`config.mk`:
```
export PLATFORM = asap7
export DESIGN_NAME = tl_tx_fc_arb
export DESIGN_NICKNAME = d
export VERILOG_FILES = /design/src/rtl/tl_tx_fc_arb.sv
export SDC_FILE = /design/constraint.sdc
export NUM_CORES = 1
export LEC_CHECK = 0
export BUFFER_PORTS_ARGS = -buffer_cell BUFx3_ASAP7_75t_R
export CORE_AREA = 1 1 54 54.2
export CORNER = BC
export DETAILED_ROUTE_END_ITERATION = 16
export DIE_AREA = 0 0 55 55.2
export GPL_ROUTABILITY_DRIVEN = 1
export GPL_TIMING_DRIVEN = 0
export HOLD_SLACK_MARGIN = 8.0
export PLACE_DENSITY = 0.45
export SYNTH_ARGS = -nofsm -noshare
export SYNTH_HDL_FRONTEND = slang
export SYNTH_SLANG_ARGS = --single-unit
```
`constraint.sdc`:
```
# times in ps, capacitances in fF
create_clock -name clk -period 530 [get_ports clk]
set_input_delay 26.5 -clock clk [delete_from_list [all_inputs] [get_ports clk]]
set_output_delay 26.5 -clock clk [all_outputs]
set_load 2 [all_outputs]
```
`src/rtl/tl_tx_fc_arb.sv`:
```
// rtl/tl_tx_fc_arb.sv - flow-control-gated round-robin TLP transmit arbiter
//
// Picks one of NUM_CH header/payload FIFO pairs when the channel has header and
// data credit and the retry buffer can hold the whole packet, then streams a
// header beat followed by ceil(len/(DATA_W/32)) payload beats.
//
// Ports:
//   clk, rst_n                      clock, asynchronous active-low reset
//   hdr_valid_i/len_i/data_i        per-channel header FIFO head
//   hdr_rden_o                      per-channel header FIFO pop
//   data_i, data_rden_o             per-channel payload FIFO head and pop
//   cl_load_i, cl_hdr_i, cl_data_i  InitFC credit limits (0 = infinite)
//   fc_upd_i, fc_hdr_i, fc_data_i   UpdateFC absolute credit limits
//   retry_free_i                    free retry-buffer beats
//   link_active_i                   DL_Up
//   tlp_*                           outgoing beat stream
//   credit_stall_o                  registered: channel waiting on credit
module tl_tx_fc_arb #(
    parameter int NUM_CH  = 3,
    parameter int DATA_W  = 256,
    parameter int CRED_W  = 12,
    parameter int RETRY_W = 11,
    localparam int CH_W   = (NUM_CH > 1) ? $clog2(NUM_CH) : 1
) (
    input  logic                     clk,
    input  logic                     rst_n,
    input  logic [NUM_CH-1:0]        hdr_valid_i,
    input  logic [NUM_CH*10-1:0]     hdr_len_i,
    input  logic [NUM_CH*128-1:0]    hdr_data_i,
    output logic [NUM_CH-1:0]        hdr_rden_o,
    input  logic [NUM_CH*DATA_W-1:0] data_i,
    output logic [NUM_CH-1:0]        data_rden_o,
    input  logic [NUM_CH-1:0]        cl_load_i,
    input  logic [NUM_CH*CRED_W-1:0] cl_hdr_i,
    input  logic [NUM_CH*CRED_W-1:0] cl_data_i,
    input  logic [NUM_CH-1:0]        fc_upd_i,
    input  logic [NUM_CH*CRED_W-1:0] fc_hdr_i,
    input  logic [NUM_CH*CRED_W-1:0] fc_data_i,
    input  logic [RETRY_W-1:0]       retry_free_i,
    input  logic                     link_active_i,
    input  logic                     tlp_ready_i,
    output logic [DATA_W-1:0]        tlp_o,
    output logic                     tlp_valid_o,
    output logic                     tlp_sop_o,
    output logic                     tlp_eop_o,
    output logic [CH_W-1:0]          tlp_ch_o,
    output logic [NUM_CH-1:0]        credit_stall_o
);

    localparam int DW_PER_BEAT = DATA_W / 32;
    localparam logic [CRED_W-1:0] HALF = {1'b1, {(CRED_W-1){1'b0}}};

    typedef enum logic [1:0] {IDLE, HDR, DATA} state_t;

    state_t state, state_nxt;

    logic [CRED_W-1:0] hdr_limit  [NUM_CH];
    logic [CRED_W-1:0] data_limit [NUM_CH];
    logic [CRED_W-1:0] hdr_cons   [NUM_CH];
    logic [CRED_W-1:0] data_cons  [NUM_CH];
    logic [NUM_CH-1:0] hdr_inf, data_inf;

    logic [CH_W-1:0]   ch_q, last_grant;
    logic [10:0]       beats_q;

    logic [10:0]       beats_c [NUM_CH];
    logic [CRED_W-1:0] dneed_c [NUM_CH];
    logic [NUM_CH-1:0] hdr_ok, data_ok, eligible, stall_c;

    logic              grant_found;
    logic [CH_W-1:0]   grant_ch;
    logic [10:0]       grant_beats;

    logic [127:0]      hdr_sel;
    logic [DATA_W-1:0] data_sel;

    // Wrap-safe window test: remaining room, read modulo 2^CRED_W, must sit in
    // the lower half of the counter space.
    function automatic logic cred_ok(input logic inf,
                                     input logic [CRED_W-1:0] limit,
                                     input logic [CRED_W-1:0] cons,
                                     input logic [CRED_W-1:0] need);
        logic [CRED_W-1:0] room;
        room = limit - (cons + need);
        return inf | (room <= HALF);
    endfunction

    always_comb begin
        logic [10:0] len_ext;
        len_ext = '0;
        for (int i = 0; i < NUM_CH; i++) begin
            len_ext    = {1'b0, hdr_len_i[i*10 +: 10]};
            beats_c[i] = (len_ext + 11'(DW_PER_BEAT - 1)) / 11'(DW_PER_BEAT);
            dneed_c[i] = CRED_W'((len_ext + 11'd3) >> 2);
            hdr_ok[i]  = cred_ok(hdr_inf[i], hdr_limit[i], hdr_cons[i], CRED_W'(1));
            data_ok[i] = (len_ext == 11'd0) |
                         cred_ok(data_inf[i], data_limit[i], data_cons[i], dneed_c[i]);
            // Whole packet (header + payload beats) must fit in the retry buffer.
            eligible[i] = hdr_valid_i[i] & link_active_i & hdr_ok[i] & data_ok[i] &
                          (({21'd0, beats_c[i]} + 32'd1) <= 32'(retry_free_i));
            stall_c[i]  = hdr_valid_i[i] & link_active_i & ~(hdr_ok[i] & data_ok[i]);
        end
    end

    // Round robin: lowest eligible index above last_grant, else wrap to the
    // lowest eligible index overall.
    always_comb begin
        grant_found = 1'b0;
        grant_ch    = '0;
        grant_beats = '0;
        for (int i = NUM_CH - 1; i >= 0; i--) begin
            if (eligible[i] && (i > int'(last_grant))) begin
                grant_found = 1'b1;
                grant_ch    = CH_W'(i);
                grant_beats = beats_c[i];
            end
        end
        if (!grant_found) begin
            for (int i = NUM_CH - 1; i >= 0; i--) begin
                if (eligible[i]) begin
                    grant_found = 1'b1;
                    grant_ch    = CH_W'(i);
                    grant_beats = beats_c[i];
                end
            end
        end
    end

    always_ff @(posedge clk or negedge rst_n) begin
        if (!rst_n) begin
            state <= IDLE;
        end else begin
            state <= state_nxt;
        end
    end

    always_comb begin
        state_nxt = state;
        case (state)
            IDLE: if (grant_found) state_nxt = HDR;
            HDR:  if (tlp_ready_i) state_nxt = (beats_q != 11'd0) ? DATA : IDLE;
            DATA: if (tlp_ready_i && beats_q == 11'd1) state_nxt = IDLE;
            default: state_nxt = IDLE;
        endcase
    end

    always_comb begin
        hdr_sel  = '0;
        data_sel = '0;
        for (int i = 0; i < NUM_CH; i++) begin
            if (ch_q == CH_W'(i)) begin
                hdr_sel  = hdr_data_i[i*128 +: 128];
                data_sel = data_i[i*DATA_W +: DATA_W];
            end
        end
    end

    always_comb begin
        tlp_o       = '0;
        tlp_valid_o = 1'b0;
        tlp_sop_o   = 1'b0;
        tlp_eop_o   = 1'b0;
        hdr_rden_o  = '0;
        data_rden_o = '0;
        tlp_ch_o    = ch_q;
        case (state)
            HDR: begin
                tlp_valid_o   = 1'b1;
                tlp_sop_o     = 1'b1;
                tlp_eop_o     = (beats_q == 11'd0);
                tlp_o[127:0]  = hdr_sel;
                for (int i = 0; i < NUM_CH; i++)
                    hdr_rden_o[i] = tlp_ready_i && (ch_q == CH_W'(i));
            end
            DATA: begin
                tlp_valid_o = 1'b1;
                tlp_eop_o   = (beats_q == 11'd1);
                tlp_o       = data_sel;
                for (int i = 0; i < NUM_CH; i++)
                    data_rden_o[i] = tlp_ready_i && (ch_q == CH_W'(i));
            end
            default: ;
        endcase
    end

    always_ff @(posedge clk or negedge rst_n) begin
        if (!rst_n) begin
            ch_q           <= '0;
            beats_q        <= '0;
            last_grant     <= CH_W'(NUM_CH - 1);
            credit_stall_o <= '0;
            hdr_inf        <= '0;
            data_inf       <= '0;
            for (int i = 0; i < NUM_CH; i++) begin
                hdr_limit[i]  <= '0;
                data_limit[i] <= '0;
                hdr_cons[i]   <= '0;
                data_cons[i]  <= '0;
            end
        end else begin
            credit_stall_o <= stall_c;

            if (state == IDLE && grant_found) begin
                ch_q       <= grant_ch;
                beats_q    <= grant_beats;
                last_grant <= grant_ch;
            end else if (state == DATA && tlp_ready_i) begin
                beats_q <= beats_q - 11'd1;
            end

            for (int i = 0; i < NUM_CH; i++) begin
                if (state == IDLE && !link_active_i) begin
                    // Link down between packets: forget all negotiated credit.
                    hdr_limit[i]  <= '0;
                    data_limit[i] <= '0;
                    hdr_cons[i]   <= '0;
                    data_cons[i]  <= '0;
                    hdr_inf[i]    <= 1'b0;
                    data_inf[i]   <= 1'b0;
                end else if (cl_load_i[i]) begin
                    hdr_limit[i]  <= cl_hdr_i[i*CRED_W +: CRED_W];
                    data_limit[i] <= cl_data_i[i*CRED_W +: CRED_W];
                    hdr_inf[i]    <= (cl_hdr_i[i*CRED_W +: CRED_W] == '0);
                    data_inf[i]   <= (cl_data_i[i*CRED_W +: CRED_W] == '0);
                    hdr_cons[i]   <= '0;
                    data_cons[i]  <= '0;
                end else begin
                    if (fc_upd_i[i] && !hdr_inf[i])
                        hdr_limit[i] <= fc_hdr_i[i*CRED_W +: CRED_W];
                    if (fc_upd_i[i] && !data_inf[i])
                        data_limit[i] <= fc_data_i[i*CRED_W +: CRED_W];
                    if (state == IDLE && grant_found && grant_ch == CH_W'(i)) begin
                        hdr_cons[i]  <= hdr_cons[i] + CRED_W'(1);
                        data_cons[i] <= data_cons[i] + dneed_c[i];
                    end
                end
            end
        end
    end

endmodule
```
* Word-level counts from Yosys, hierarchy flattened *
Index checks and enable logic that the tools add are counted.

operators by class
  add/sub/neg operators = 22
  $lt $le $gt $ge = 11
  equal/unequal tests = 10
  mux-type cells = 86
  bitwise logic cells = 30
  reduce and logical (&&, ||, !) cells = 54

operators by type and width
  operator                 number
  $mux W256                3
  $mux W128                4
  $mux W12                 36
  $pmux W128 S2            1
  $mux W11                 7
  $le A12 B12 Y1 const B   6
  $logic_not A12 Y1        6
  $sub A12 B12 Y12         6
  $add A12 B1 Y12 const B  3
  $add A12 B9 Y12          3
  $add A10 B2 Y11 const B  3
  $add A10 B3 Y11 const B  3
  $le A9 B11 Y1            3
  $logic_not A10 Y1        3
  $add A8 B1 Y9 const B    3
  $reduce_bool A3 Y1       9
  $mux W1                  20
  $mux W2                  10
  $and A1 B1 Y1            18
  $logic_and A1 B1 Y1      18
  $eq A11 B1 Y1 const B    1
  $logic_not A11 Y1        1
  $reduce_bool A11 Y1      1
  $sub A11 B1 Y11 const B  1
  16 further kinds         44

storage, ports and cells
  flip-flop bits (word level) = 170
  bits of input ports = 1350
  output and inout bits = 270
  word-level logic and storage cells = 236

* Depth between registers and ports, before layout *
Gate-level depths: netlist (run 1).

  word-level depth = 20
  gate-level depth with buffers = 27
  gate-level depth less buffers = 23

* Least setup slack after synthesis (run 1) *
Ideal clock, no wire load.

  path kind = input to register
  start point = in hdr_len_i[2]
  end point = reg data_cons[15] (netlist bit)
  setup time = 14.8 ps
  arrival time = 583.4 ps
  data required time = 515.2 ps
  path slack = -68.2 ps
  stages = 24
  path buffers = 2
  path through = OA21x2 -> BUFx2 -> XNOR2x2 -> FAx1 -> OA211x2 -> OR4x1 -> OA21x2 -> OR2x2 -> AO21x1 -> MAJx2 -> MAJx2 -> FAx1 -> NAND2x1 -> OA211x2 -> AO32x1 -> AO21x2 -> OA211x2 -> OR3x1 -> AOI211x1 -> AO21x1 -> AOI211x1 -> BUFx3 -> NAND2x1 -> OA211x2

between the ends
  word-level cells in the longest chain between the ends = 13
  elaborated cells between the ends (all ways) = 20
  classes of those cells = add/sub: 5; order compare: 2; eq/ne: 1; mux: 4; bitwise: 4; reduce/logical: 4

RTL lines
  element                                                     RTL line  source
  start: declaration                                          28        input logic [NUM_CH*10-1:0] hdr_len_i,
  $add A10 B2 Y11                                             94        dneed_c[i] = CRED_W'((len_ext + 11'd3) >> 2);
  $add A12 B9 Y12                                             84        room = limit - (cons + need);
  $sub A12 B12 Y12                                            84
  $le A12 B12 Y1                                              85        return inf | (room <= HALF);
  $or A1 B1 Y1                                                85
  $or A1 B1 Y1                                                96        data_ok[i] = (len_ext == 11'd0) |
  $and A1 B1 Y1                                               99        eligible[i] = hdr_valid_i[i] & link_active_i & hdr_ok[i] & data_ok[i] &
  $and A1 B1 Y1 *                                             99
  $mux W2 / $mux W1 (equally long branches)                   120       if (eligible[i]) begin
  $mux W2 / $mux W1 (equally long branches)                   118       if (!grant_found) begin
  $eq A2 B1 Y1 / $logic_and A1 B1 Y1 (equally long branches)  232       if (state == IDLE && grant_found && grant_ch == CH_W'(i)) begin
  $logic_and A1 B1 Y1 *                                       232
  $reduce_bool A3 Y1 (no line) *                              -
  end signal: indexed assignment                              234       data_cons[i] <= data_cons[i] + dneed_c[i];
  end: declaration                                            60        logic [CRED_W-1:0] data_cons [NUM_CH];

Mark *: on every way between the ends. The rest lies on a longest branch, timed or not.
A chain may end at the register's enable or synchronous reset.

* Final worst setup path (run 1) *
  start point = reg data_cons[24] (netlist bit)
  end point = reg hdr_cons[20] (netlist bit)

between the ends
  word-level cells in the longest chain between the ends = 12
  elaborated cells between the ends (all ways) = 15
  classes of those cells = add/sub: 2; order compare: 1; eq/ne: 1; mux: 4; bitwise: 4; reduce/logical: 3

RTL lines
  element                                                     RTL line  source
  $add A12 B9 Y12 *                                           84
  $sub A12 B12 Y12 *                                          84
  $le A12 B12 Y1 *                                            85
  $or A1 B1 Y1 *                                              85
  $or A1 B1 Y1 *                                              96
  $and A1 B1 Y1 * (2 in a row)                                99
  $mux W2 / $mux W1 (equally long branches)                   120
  $mux W2 / $mux W1 (equally long branches)                   118
  $eq A2 B1 Y1 / $logic_and A1 B1 Y1 (equally long branches)  232
  $logic_and A1 B1 Y1 *                                       232
  $reduce_bool A3 Y1 (no line) *                              -
  end signal: indexed assignment                              233       hdr_cons[i] <= hdr_cons[i] + CRED_W'(1);
  end: declaration                                            59        logic [CRED_W-1:0] hdr_cons [NUM_CH];

Marked as above.

==> summary.md, run 1 <==
| Metric | Value |
|---|---|
| Commonest non-fill, non-tap cell in the layout | BUFx3 |
| Synth warn | 1 |
| GPL Wtd Cong | 0.738 |
| Reg2Reg Depth | 25 |
| Fillers | 12.9k |
| Design area | 630 um2 |
| Peak per-stage delay on the critical path | approximately 45 ps |
| Cell mode on critical path | OA211x2 |
| Dominant synthesized flop cell | DFFASRHQNx1 |
| Layout Nets | 7158 |
| Largest net degree at the start of global routing | 70 |
| Gr usage total | 13.4% |
| CTS H-Tree Depth | 4 |
| Min-delay worst type | primary input to flip-flop |
| TritonCTS Sinks | 169 |
| Worst Skew | ~15 ps |
| Maximum VDD drop | about 3.2 mV |
| Worst-Margin Slew | between 150 and 200 ps |
| Layout area overhead | 45.3% |
| Setup ws final | -74.5 ps |
| CTS tree | done |
| Async S/R FF share, synth | 100% |
| Post-synthesis sequential area ratio | 14.8% |
| Crit path capture type | flip-flop |
| DR DRC count | 0 |
| Max-cap viol count | 0 |
| Synth area leaders | AO22x1 16%, DFFASRHQNx1 15%, AND2x2 14% |
| Starting DRT DRC Count | 994 |
| Combinational Power Share | 81.5% |
| Sw Ratio | 48.0% |
| Crit path required time | 576 ps |
| CP Max Fanout | 7 |
| DRT antenna net count | 0 |
| Yosys top cell area share | 15.9% |
| Latest clock arrival within the worst-skew pair | 63 ps |
| M3 routed WL | 14200 um |
| Most frequent cells in the layout | 1641 x BUFx3, 687 x AND2x2, 623 x AO21x1, 523 x AO22x1, 466 x BUFx2 |
| Crit path DAT | roughly 650 ps |
| Final Cycle Share | 114% |
| Final HPWL DP | 31800 um |
| Library cells used by synthesis | 56 |
| Vias per inst | 7.98 |
| Die ar. | 3040 um2 |
| Slew Limit Fails | 0 |
| Num CTS Buffers | 17 |
| Minimum clock period | 605 ps |
| Placed inst area | roughly 600 um2 |
| WP buf/inv | 4 |
| Mean Syn Cell Area | ~0.11 um2 |
| Deepest clock path buffer count | 2 |
| DR WL/cell | 5.55 um |
| Drt total wl | 35500 um |
| Wl on M2 | 11500 um |
| I/O pin cnt | 1620 |
| Die Y | between 50 and 60 um |
| Slew margin rel. | 51.0% |
| GRT overflow | 0 |
| Initial Utilization | between 10% and 20% |
| Power Dens Cells | approximately 11000 nW/um2 |
| Clock share of power | 10.2% |
| Worst hold endpoint | hdr_inf[1] |
| Failing checks | negative setup slack |
| Worst hold start | cl_hdr_i[18] |
| Clk pin slew, worst setup/hold paths | 12 ps |
| Flop pwr share | 8.3% |
| Status | finished, violations left |
| Cell Int Power | 3.61 mW |
| Mapped cell area | 433 um2 |
| Leading area contributor after synthesis | AO22x1 |
| # setup viols final | 87 |
| Fmax | 1.65 GHz |
| Root Driver | BUFx16f |
| # diodes | 0 |
| First-pass GRT wire length | 43700 um |
| RSZ-0062 raised after global routing | true |
| Max Used Layer | M7 |
| Crit path max-delay cell type | DFFASRHQNx1 |
| Critical path class | flip-flop to flip-flop |
| IO Port Bufs | 1606 |
| Die Wd | 55 um |
| DR WL M4 | 5870 um |
| Worst path top cell family by delay | compound AO/OA/AOI/OAI gates |
| Post-layout util | 22.5% |
| Worst reg2reg path startpoint | data_cons[24] |
| Reg-to-reg setup timing slack | -75 ps |
| Synth Instances | between 3k and 4k |
| Cell Rows | 196 |
| Synth Register Bits | 169 |
| R2r endpoint | hdr_cons[20] |
| P_sw | 3.33 mW |
| Share of layout cells above drive strength 1 | 59.0% |
| Final count of hold timing violations | 0 |
| Crit start category | flip-flop |
| LEAKAGE | 411 nW |
| Hold Path Depth | 5 |
| Pre-antenna DRT Iters | 4 |
| Routed vias | about 51k |
| Core Area | 2800 um2 |
| Vias in the first global route | 45.0k |
## metrics by stage
| step | TNS (ps) | std cells | worst slack, ps | total power, mW | hold slack (ps) |
|---|---|---|---|---|---|
| after floorplan | -3839 | 3951 | -55.8 | 4.06 | 0.708 |
| after global placement | -10615 | 6147 | -146 | 6.14 | 41.8 |
| after detailed placement | -10650 | 6149 | -146 | 6.15 | 41.4 |
| after CTS | -5272 | 6388 | -72.0 | 6.99 | 8.00 |
| after global routing | -6555 | 6394 | -86.6 | 7.22 | 8.13 |
| final | -5358 | 6394 | -74.5 | 6.94 | 12.4 |
## cell type report
| class | instances | area (um2) | area share, % |
|---|---|---|---|
| repair buffers | 1825 | 159 | 25.3 |
| inverters | 191 | 8.44 | 1.34 |
| multi-input cells | 3084 | 336 | 53.4 |
| well taps | 590 | 17.2 | 2.73 |
| clock buffers | 17 | 7.32 | 1.16 |
| tie cells | 169 | 7.39 | 1.17 |
| clock inverters | 15 | 2.81 | 0.447 |
| plain buffers | 334 | 26.7 | 4.23 |
| flip-flops and latches | 169 | 64.1 | 10.2 |
## power by group through the flow
| stage | Combinational (mW) | Sequential [mW] | Clock [mW] |
|---|---|---|---|
| detailed placement | 5.56 | 0.584 | 0 |
| global route | 5.90 | 0.584 | 0.738 |
| finish | 5.65 | 0.577 | 0.709 |
| floorplan | 3.49 | 0.567 | 0 |
| CTS | 5.69 | 0.576 | 0.722 |
| global placement | 5.56 | 0.583 | 0 |
## per-layer routing
layer  vias up  track usage (%)
M1       17624                -
M2       27899             24.8
M3        4316             23.1
M4        1166             10.4
M5          24             8.15
M6          14            0.610
M7           -                0
## sequential cells by signal (all words and copies together), names as in the netlist
| register | flops |
|---|---|
| last_grant | 1 |
| tlp_ch_o | 2 |
| state | 2 |
| data_limit | 36 |
| data_inf | 3 |
| hdr_cons | 36 |
| hdr_limit | 36 |
| beats_q | 11 |
| data_cons | 36 |
| credit_stall_o | 3 |
| hdr_inf | 3 |
## tightest hold or removal path, delay by kind of cell
kind | cells | cell delay, ps
AND/OR/NAND/NOR | 2 | 16
buffers and inverters | 2 | 22
AO/OA/AOI/OAI | 1 | 12
## repair_timing
item	4_1_cts	5_1_grt
hold endpoints to repair	116	1
cloned	9	0
gates resized for setup	65	13
pin swaps	44	22
setup endpoints to repair	89	88
setup buffers	36	12
hold buffers	162	1
## Yosys cell counts, types with 13 or more instances
cell and instances:
AO221x1 29, AO211x2 14, XNOR2x2 159, AO32x1 15
AO21x1 625, OAI21x1 40, AND5x1 14, MAJx2 40
OA211x2 89, AND3x1 176, AO31x2 15, AOI211x1 27
OR4x1 62, NAND2x1 91, OR2x2 40, OA31x2 13
NOR2x1 51, OA21x2 65, BUFx2 311, AO21x2 13
FAx1 17, AO22x1 524, BUFx3 13, AND4x1 37
AND2x2 691, DFFASRHQNx1 169, XOR2x2 39, AOI21x1 36
OR3x1 82, INVx1 189
## how the worst max path moves through the flow
stage                              from  slack (ps)            end  cells past startpoint
after floorplan            hdr_len_i[1]         -56   hdr_cons[32]                     25
after global placement     hdr_len_i[1]        -146  data_cons[15]                     24
after detailed placement   hdr_len_i[1]        -146  data_cons[15]                     24
after CTS                 data_cons[24]         -72  data_cons[19]                     25
after global routing      data_cons[24]         -87  data_cons[19]                     25
final                     data_cons[24]         -75   hdr_cons[20]                     25
## kinds of logic after synthesis
logic type / synth area share, %
flops: 14.8
buf+inv: 7.91
simple gates: 26.9
other cells: 0.0101
fa+ha+maj: 2.01
compound gates: 41.0
xor+xnor: 7.41
(Power assumes the default switching activity.)
==> run 2: changes to the inputs <==
clock period = 519 ps   (was 530 ps; I/O delays follow)
==> run 2 against run 1 <==
Compared with the run above: the run still ends with negative setup slack unresolved; clock power rose by 2%; first-iteration DRC count fell by 3.4%; sequential power rose by 2%; critical endpoint is now hdr_cons[32]; cell count rose by 0.16%; non-clock buffer count rose by 10; utilization barely moved; clock skew fell by 1.8 ps; die area did not move; combinational power rose by 2%; largest cell class unchanged; critical path type unchanged; final area rose by 0.12%.
==> summary.md, run 2 (same netlist as run 1, synthesis figures left out) <==
| Metric | Value |
|---|---|
| Most used routing layer in global routing | M2 |
| Final Instance Count excl. Fillers | 6404 (+0.16%) |
| Worst hold start | cl_hdr_i[18] |
| Most frequent cells in the layout | 1641 x BUFx3, 687 x AND2x2, 623 x AO21x1, 523 x AO22x1, 476 x BUFx2 |
| GPL Wtd Cong | 0.738 (unchanged) |
| Latest clock arrival within the worst-skew pair | 62 ps (about the same) |
| Power Dens Cells | 11200 nW/um2 (+2.0%) |
| # diodes | 0 (unchanged) |
| Worst reg2reg path startpoint | data_cons[24] |
| Fillers | 12.9k (+0.023%) |
| First-pass GRT wire length | 43700 um (about the same) |
| CP Max Fanout | 6 (-1) |
| Clk pin slew, worst setup/hold paths | 12 ps (about the same) |
| GRT M2 Usage | 24.8% (+0.044 points) |
| Grt M3 use | 23.1% (+0.028 points) |
| Peak per-stage delay on the critical path | 45 ps (about the same) |
| TritonCTS Sinks | 169 (unchanged) |
| GRT overflow | 0 (unchanged) |
| Starting DRT DRC Count | 960 (-3.4%) |
| Crit path required time | 563 ps (-13 ps) |
| IO Port Bufs | 1606 (unchanged) |
| Crit start category | flip-flop |
| Num CTS Buffers | 17 (unchanged) |
| Final count of hold timing violations | 0 (unchanged) |
| Worst-Margin Slew | 173 ps (+15.8 ps) |
| Cell Rows | 196 (unchanged) |
| Fin Hold WS | 11.1 ps (-1.30 ps) |
| Die Wd | 55 um (unchanged) |
| R2r endpoint | hdr_cons[32] |
| Worst Skew | 12.9 ps (-1.85 ps) |
| Crit path capture type | flip-flop |
| LEAKAGE | 412 nW (+0.10%) |
| Minimum clock period | 602 ps (-2.52 ps) |
| Grt M4 use | 10.3% (-0.046 points) |
| Vias in the first global route | 45.1k (+0.11%) |
| Drt total wl | 35500 um (about the same) |
| # setup viols final | 87 (unchanged) |
| DRT antenna net count | 0 (unchanged) |
| Core Area | 2800 um2 (unchanged) |
| I/O pin cnt | 1620 (unchanged) |
| Slew margin rel. | 46.0% (-4.9 points) |
| Fmax | 1.66 GHz (+0.42%) |
| Reg2Reg Depth | 25 (unchanged) |
| Share of layout cells above drive strength 1 | 59.0% (+0.071 points) |
| Layout area overhead | 45.5% |
| Cell mode on critical path | OA211x2 |
| Worst path top cell family by delay | compound AO/OA/AOI/OAI gates |
| Failing checks | negative setup slack |
| Worst hold endpoint | hdr_inf[1] |
| Max-cap viol count | 0 (unchanged) |
| Reg-to-reg setup timing slack | -83 ps (-8 ps) |
| Layout Nets | 7168 (+0.14%) |
| Crit path DAT | 646 ps (-5 ps) |
| Deepest clock path buffer count | 2 (unchanged) |
| Status | finished, violations left |
| CTS tree | done |
| Pre-antenna DRT Iters | 5 (+1) |
| Root Driver | BUFx16f |
| Crit path max-delay cell type | DFFASRHQNx1 |
| DR DRC count | 0 (unchanged) |
| Maximum VDD drop | 3.25 mV (+1.5%) |
| Slew Limit Fails | 0 (unchanged) |
| Final Cycle Share | 116% (+1.9 points) |
| Inst Count DP | 6149 (unchanged) |
| Routed vias | 51.1k (+0.047%) |
| Min-delay worst type | primary input to flip-flop |
| Hold Path Depth | 5 (unchanged) |
| Largest net degree at the start of global routing | 70 (unchanged) |
| Final HPWL DP | 31800 um (unchanged) |
| Die Y | 55.2 um (unchanged) |
| WP buf/inv | 4 (unchanged) |
| Critical path class | flip-flop to flip-flop |
| Post-layout util | 22.5% (+0.026 points) |
| Commonest non-fill, non-tap cell in the layout | BUFx3 |
| CTS H-Tree Depth | 4 (unchanged) |
| DR WL/cell | 5.55 um (-0.15%) |
| Vias per inst | 7.97 (-0.11%) |
| Die ar. | 3040 um2 (unchanged) |
| Initial Utilization | 15.5% (unchanged) |
| Gr usage total | 13.4% (about the same) |
| Setup ws final | -83.0 ps (-8.48 ps) |
| RSZ-0062 raised after global routing | true |
[run 2: final cells by class]
| type | count | area (um2) | share of cell area, % |
|---|---|---|---|
| Clock inverter | 15 | 2.81 | 0.446 |
| Tap cell | 590 | 17.2 | 2.73 |
| Clock buffer | 17 | 7.32 | 1.16 |
| Timing Repair Buffer | 1835 | 160 | 25.4 |
| Multi-Input combinational cell | 3084 | 336 | 53.4 |
| Buffer | 334 | 26.7 | 4.23 |
| Inverter | 191 | 8.44 | 1.34 |
| Sequential cell | 169 | 64.1 | 10.2 |
| Tie cell | 169 | 7.39 | 1.17 |
[run 2: stage by stage]
step | cell area [um2] | power, mW | TNS, ps | setup WS, ps
4_1_cts | 630 | 7.14 | -6229 | -83.0
3_5_place_dp | 600 | 6.28 | -11590 | -156
2_1_floorplan | 442 | 4.15 | -4749 | -66.3
5_1_grt | 630 | 7.38 | -7510 | -97.6
6_report | 630 | 7.09 | -6159 | -83.0
3_3_place_gp | 600 | 6.27 | -11556 | -156
[run 2: where the power goes]
| group | total [mW] | switching, mW | internal, mW |
|---|---|---|---|
| registers | 0.589 | 0.108 | 0.481 |
| clock network | 0.724 | 0.267 | 0.457 |
| logic | 5.77 | 3.03 | 2.75 |
| total | 7.09 | 3.40 | 3.68 |
[run 2: what timing repair did]
action | in CTS | in global routing
gates cloned | 9 | 0
setup buffers | 36 | 12
hold buffers | 172 | 1
pin swaps | 44 | 22
resized for setup | 65 | 13
setup endpoints to repair | 89 | 89
hold endpoints to repair | 117 | 1
[run 2: tightest hold or removal path, delay by kind of cell]
| family | cells | cell delay [ps] |
|---|---|---|
| and+or+nand+nor | 2 | 16 |
| AOI/OAI and AO/OA | 1 | 12 |
| buffers and inverters | 2 | 22 |
[run 2: worst max-delay path by stage]
stage | startpoint | to | depth (start not counted)
floorplan | hdr_len_i[1] | hdr_cons[32] | 25
global placement | hdr_len_i[1] | data_cons[15] | 24
detailed placement | hdr_len_i[1] | data_cons[15] | 24
CTS | data_cons[24] | data_cons[19] | 25
global route | data_cons[24] | data_cons[19] | 25
finish | data_cons[24] | hdr_cons[32] | 25
[run 2: per-layer routing]
| layer | routed length, um | up-vias |
|---|---|---|
| M7 | 8 | - |
| M6 | 190 | 10 |
| M5 | 3780 | 28 |
| M4 | 5850 | 1175 |
| M3 | 14200 | 4333 |
| M2 | 11500 | 27878 |
| M1 | - | 17643 |
==> run 3: changes to the inputs <==
--- a/config.mk
+++ b/config.mk
@@ -7,12 +7,13 @@
 export LEC_CHECK = 0
 export BUFFER_PORTS_ARGS = -buffer_cell BUFx3_ASAP7_75t_R
-export CORE_AREA = 1 1 54 54.2
+export CORE_AREA = 2 2 53.4 53.6
 export CORNER = BC
+export CTS_CLUSTER_SIZE = 30
 export DETAILED_ROUTE_END_ITERATION = 16
-export DIE_AREA = 0 0 55 55.2
+export DIE_AREA = 0 0 55.4 55.6
 export GPL_ROUTABILITY_DRIVEN = 1
 export GPL_TIMING_DRIVEN = 0
 export HOLD_SLACK_MARGIN = 8.0
-export PLACE_DENSITY = 0.45
+export PLACE_DENSITY = 0.46
 export SYNTH_ARGS = -nofsm -noshare
 export SYNTH_HDL_FRONTEND = slang
==> constraint.sdc (replaced) <==
# times in ps, capacitances in fF
create_clock -name clk -period 519 [get_ports clk]
set_input_delay 25.95 -clock clk [delete_from_list [all_inputs] [get_ports clk]]
set_output_delay 25.95 -clock clk [all_outputs]
set_load 0.5 [all_outputs]
==> run 3 against run 2 <==
Compared with the run above: critical endpoint is now hdr_cons[33]; the flow still finishes with violations (negative setup slack); cell count is 1.0% lower; largest cell class unchanged; utilization is 1.3 points higher; clock power is 1% higher; worst setup slack better by 6.4 ps; highest routed layer unchanged; power is 2.9% lower; combinational power is 3.6% lower.
==> summary.md, run 3 (same netlist as run 1, synthesis figures left out) <==
| Metric | Value |
|---|---|
| Status | finished, violations left |
| Failing checks | negative setup slack |
| Cell Rows | 190 (-3.1%) |
| Fillers | 12.1k (-5.7%) |
| Worst hold endpoint | data_limit[6] |
| Sw Ratio | 46.3% (-1.7 points) |
| Latest clock arrival within the worst-skew pair | 58 ps (-4 ps) |
| Worst hold start | fc_data_i[30] |
| CTS H-Tree Depth | 4 (unchanged) |
| Cell Int Power | 3.69 mW (+0.18%) |
| Layout Nets | 7121 (-0.66%) |
| CP Max Fanout | 7 (+1) |
| Num CTS Buffers | 17 (unchanged) |
| Initial Utilization | 16.5% (+1.0 points) |
| Die Y | 55.6 um (+0.72%) |
| Setup ws final | -76.6 ps (+6.35 ps) |
| Deepest clock path buffer count | 2 (unchanged) |
| Worst reg2reg path startpoint | data_cons[24] |
| M3 routed WL | 13900 um (-2.3%) |
| Worst-Margin Slew | 221 ps (+48.8 ps) |
| Routed vias | 51.4k (+0.60%) |
| RSZ-0062 raised after global routing | true |
| Combinational Power Share | 80.8% (-0.7 points) |
| DR WL/cell | 5.60 um (+0.89%) |
| Clk pin slew, worst setup/hold paths | 16 ps (+4 ps) |
| I/O pin cnt | 1620 (unchanged) |
| # diodes | 0 (unchanged) |
| Wl on M2 | 11300 um (-1.2%) |
| Post-layout util | 23.8% (+1.3 points) |
| Maximum VDD drop | 4.09 mV (+26%) |
| DR WL M4 | 5830 um (-0.34%) |
| Largest net degree at the start of global routing | 64 (-8.6%) |
| Inst Count DP | 6132 (-0.28%) |
| Power Dens Cells | 11000 nW/um2 (-2.4%) |
| DRT antenna net count | 0 (unchanged) |
| Flop pwr share | 8.6% (+0.3 points) |
| Reg2Reg Depth | 25 (unchanged) |
| Crit start category | flip-flop |
| GPL Wtd Cong | 0.722 (-2.2%) |
| Max-cap viol count | 0 (unchanged) |
| Final HPWL DP | 31700 um (-0.29%) |
| Final Cycle Share | 115% (-1.2 points) |
| First-pass GRT wire length | 43700 um (about the same) |
| Commonest non-fill, non-tap cell in the layout | BUFx3 |
| P_sw | 3.19 mW (-6.3%) |
| Gr usage total | 13.1% (-0.26 points) |
| Final Instance Count excl. Fillers | 6339 (-1.0%) |
| Hold Path Depth | 4 (-1) |
| Crit path DAT | 637 ps (-9 ps) |
| Die ar. | 3080 um2 (+1.5%) |
| Worst Skew | 8.13 ps (-4.77 ps) |
| Share of layout cells above drive strength 1 | 58.7% (-0.32 points) |
| Root Driver | BUFx16f |
| Core Area | 2630 um2 (-6.1%) |
| Minimum clock period | 596 ps (-6.35 ps) |
| Slew margin rel. | 30.8% (-15 points) |
| Crit path required time | 560 ps (-3 ps) |
| Vias per inst | 8.10 (+1.6%) |
| LEAKAGE | 412 nW (about the same) |
| Reg-to-reg setup timing slack | -77 ps (+6 ps) |
| Fmax | 1.68 GHz (+1.1%) |
| # setup viols final | 87 (unchanged) |
| Fin Hold WS | 10.9 ps (-0.232 ps) |
| Pre-antenna DRT Iters | 6 (+1) |
| Clock share of power | 10.6% (+0.4 points) |
| Min-delay worst type | primary input to flip-flop |
| Final count of hold timing violations | 0 (unchanged) |
| Starting DRT DRC Count | 999 (+4.1%) |
| Most frequent cells in the layout | 1649 x BUFx3, 687 x AND2x2, 623 x AO21x1, 523 x AO22x1, 414 x BUFx2 |
| Critical path class | flip-flop to flip-flop |
| Drt total wl | 35500 um (-0.13%) |
| TritonCTS Sinks | 169 (unchanged) |
| CTS tree | done |
| Vias in the first global route | 44.5k (-1.3%) |
| Layout area overhead | 44.7% |
| DR DRC count | 0 (unchanged) |
| IO Port Bufs | 1606 (unchanged) |
| Slew Limit Fails | 0 (unchanged) |
| Crit path capture type | flip-flop |
| GRT overflow | 0 (unchanged) |
| R2r endpoint | hdr_cons[33] |
| Die Wd | 55.4 um (+0.73%) |
==> run 3: worst max path at each step <==
stage	to	cells after the start	from	slack, ps
6_report	hdr_cons[33]	25	data_cons[24]	-77
5_1_grt	hdr_cons[33]	25	data_cons[24]	-89
4_1_cts	hdr_cons[34]	25	data_cons[24]	-76
3_5_place_dp	data_cons[15]	24	hdr_len_i[1]	-159
3_3_place_gp	data_cons[15]	24	hdr_len_i[1]	-159
2_1_floorplan	hdr_cons[32]	25	hdr_len_i[1]	-66
==> run 3: what timing repair did <==
action                                  in CTS  in global routing
resized for setup                           56                 29
pin swaps                                   40                 25
hold endpoints to repair                   143                  0
gates cloned                                 8                  3
hold buffers                               113                  0
endpoints found under the setup margin      89                 89
setup buffers                               36                 17
==> run 3: power by group through the flow <==
stage               Clock (mW)  Sequential (mW)  Combinational (mW)
floorplan                    0            0.579                3.40
global placement             0            0.597                5.44
detailed placement           0            0.597                5.45
CTS                      0.741            0.589                5.55
global route             0.758            0.596                5.79
finish                   0.732            0.589                5.56
==> run 3: critical path, cell delays in order, from the launching register on <==
cell and delay (ps):
DFFASRHQNx1 44, INVx1 14, AND3x4 22, FAx1 22, OA211x2 35, OR4x1 26
OA21x2 19, OR2x2 16, AO21x1 17, MAJx2 23, MAJx2 23, FAx1 27
BUFx3 21, NAND2x2 7, OA211x2 27, AO32x1 22, AO21x2 22, OA211x2 23
OR3x2 29, AO211x2 23, AO211x2 19, AO21x2 23, BUFx6f 19, BUFx4f 20
NAND2x2 7, OA211x2 20
==> run 3: layer usage <==
layer / vias to the layer above / share of wire, % / GRT usage [%]
M1: 17550 / - / -
M2: 27899 / 32 / 23.8
M3: 4643 / 39 / 22.1
M4: 1221 / 16 / 10.2
M5: 34 / 12 / 9.10
M6: 26 / 0.35 / 0.427
M7: - / 0.24 / 0.235
==> run 3: cell type report <==
| cell class | instances | area [um2] | share of cell area (%) |
|---|---|---|---|
| plain buffers | 337 | 27.4 | 4.36 |
| inverters | 191 | 8.46 | 1.35 |
| multi-input cells | 3084 | 336 | 53.6 |
| flip-flops and latches | 169 | 64.1 | 10.2 |
| repair buffers | 1785 | 157 | 25.0 |
| well taps | 572 | 16.7 | 2.66 |
| clock buffers | 18 | 7.49 | 1.20 |
| tie cells | 169 | 7.39 | 1.18 |
| clock inverters | 14 | 2.58 | 0.412 |
==> run 3: metrics by stage <==
stage / total power [mW] / setup slack [ps] / TNS [ps] / instance area, um2
2_1_floorplan: 3.98 / -66.3 / -4749 / 442
3_3_place_gp: 6.03 / -159 / -11590 / 599
3_5_place_dp: 6.04 / -159 / -11567 / 600
4_1_cts: 6.89 / -75.6 / -5647 / 625
5_1_grt: 7.14 / -89.2 / -7098 / 627
6_report: 6.88 / -76.6 / -5839 / 627
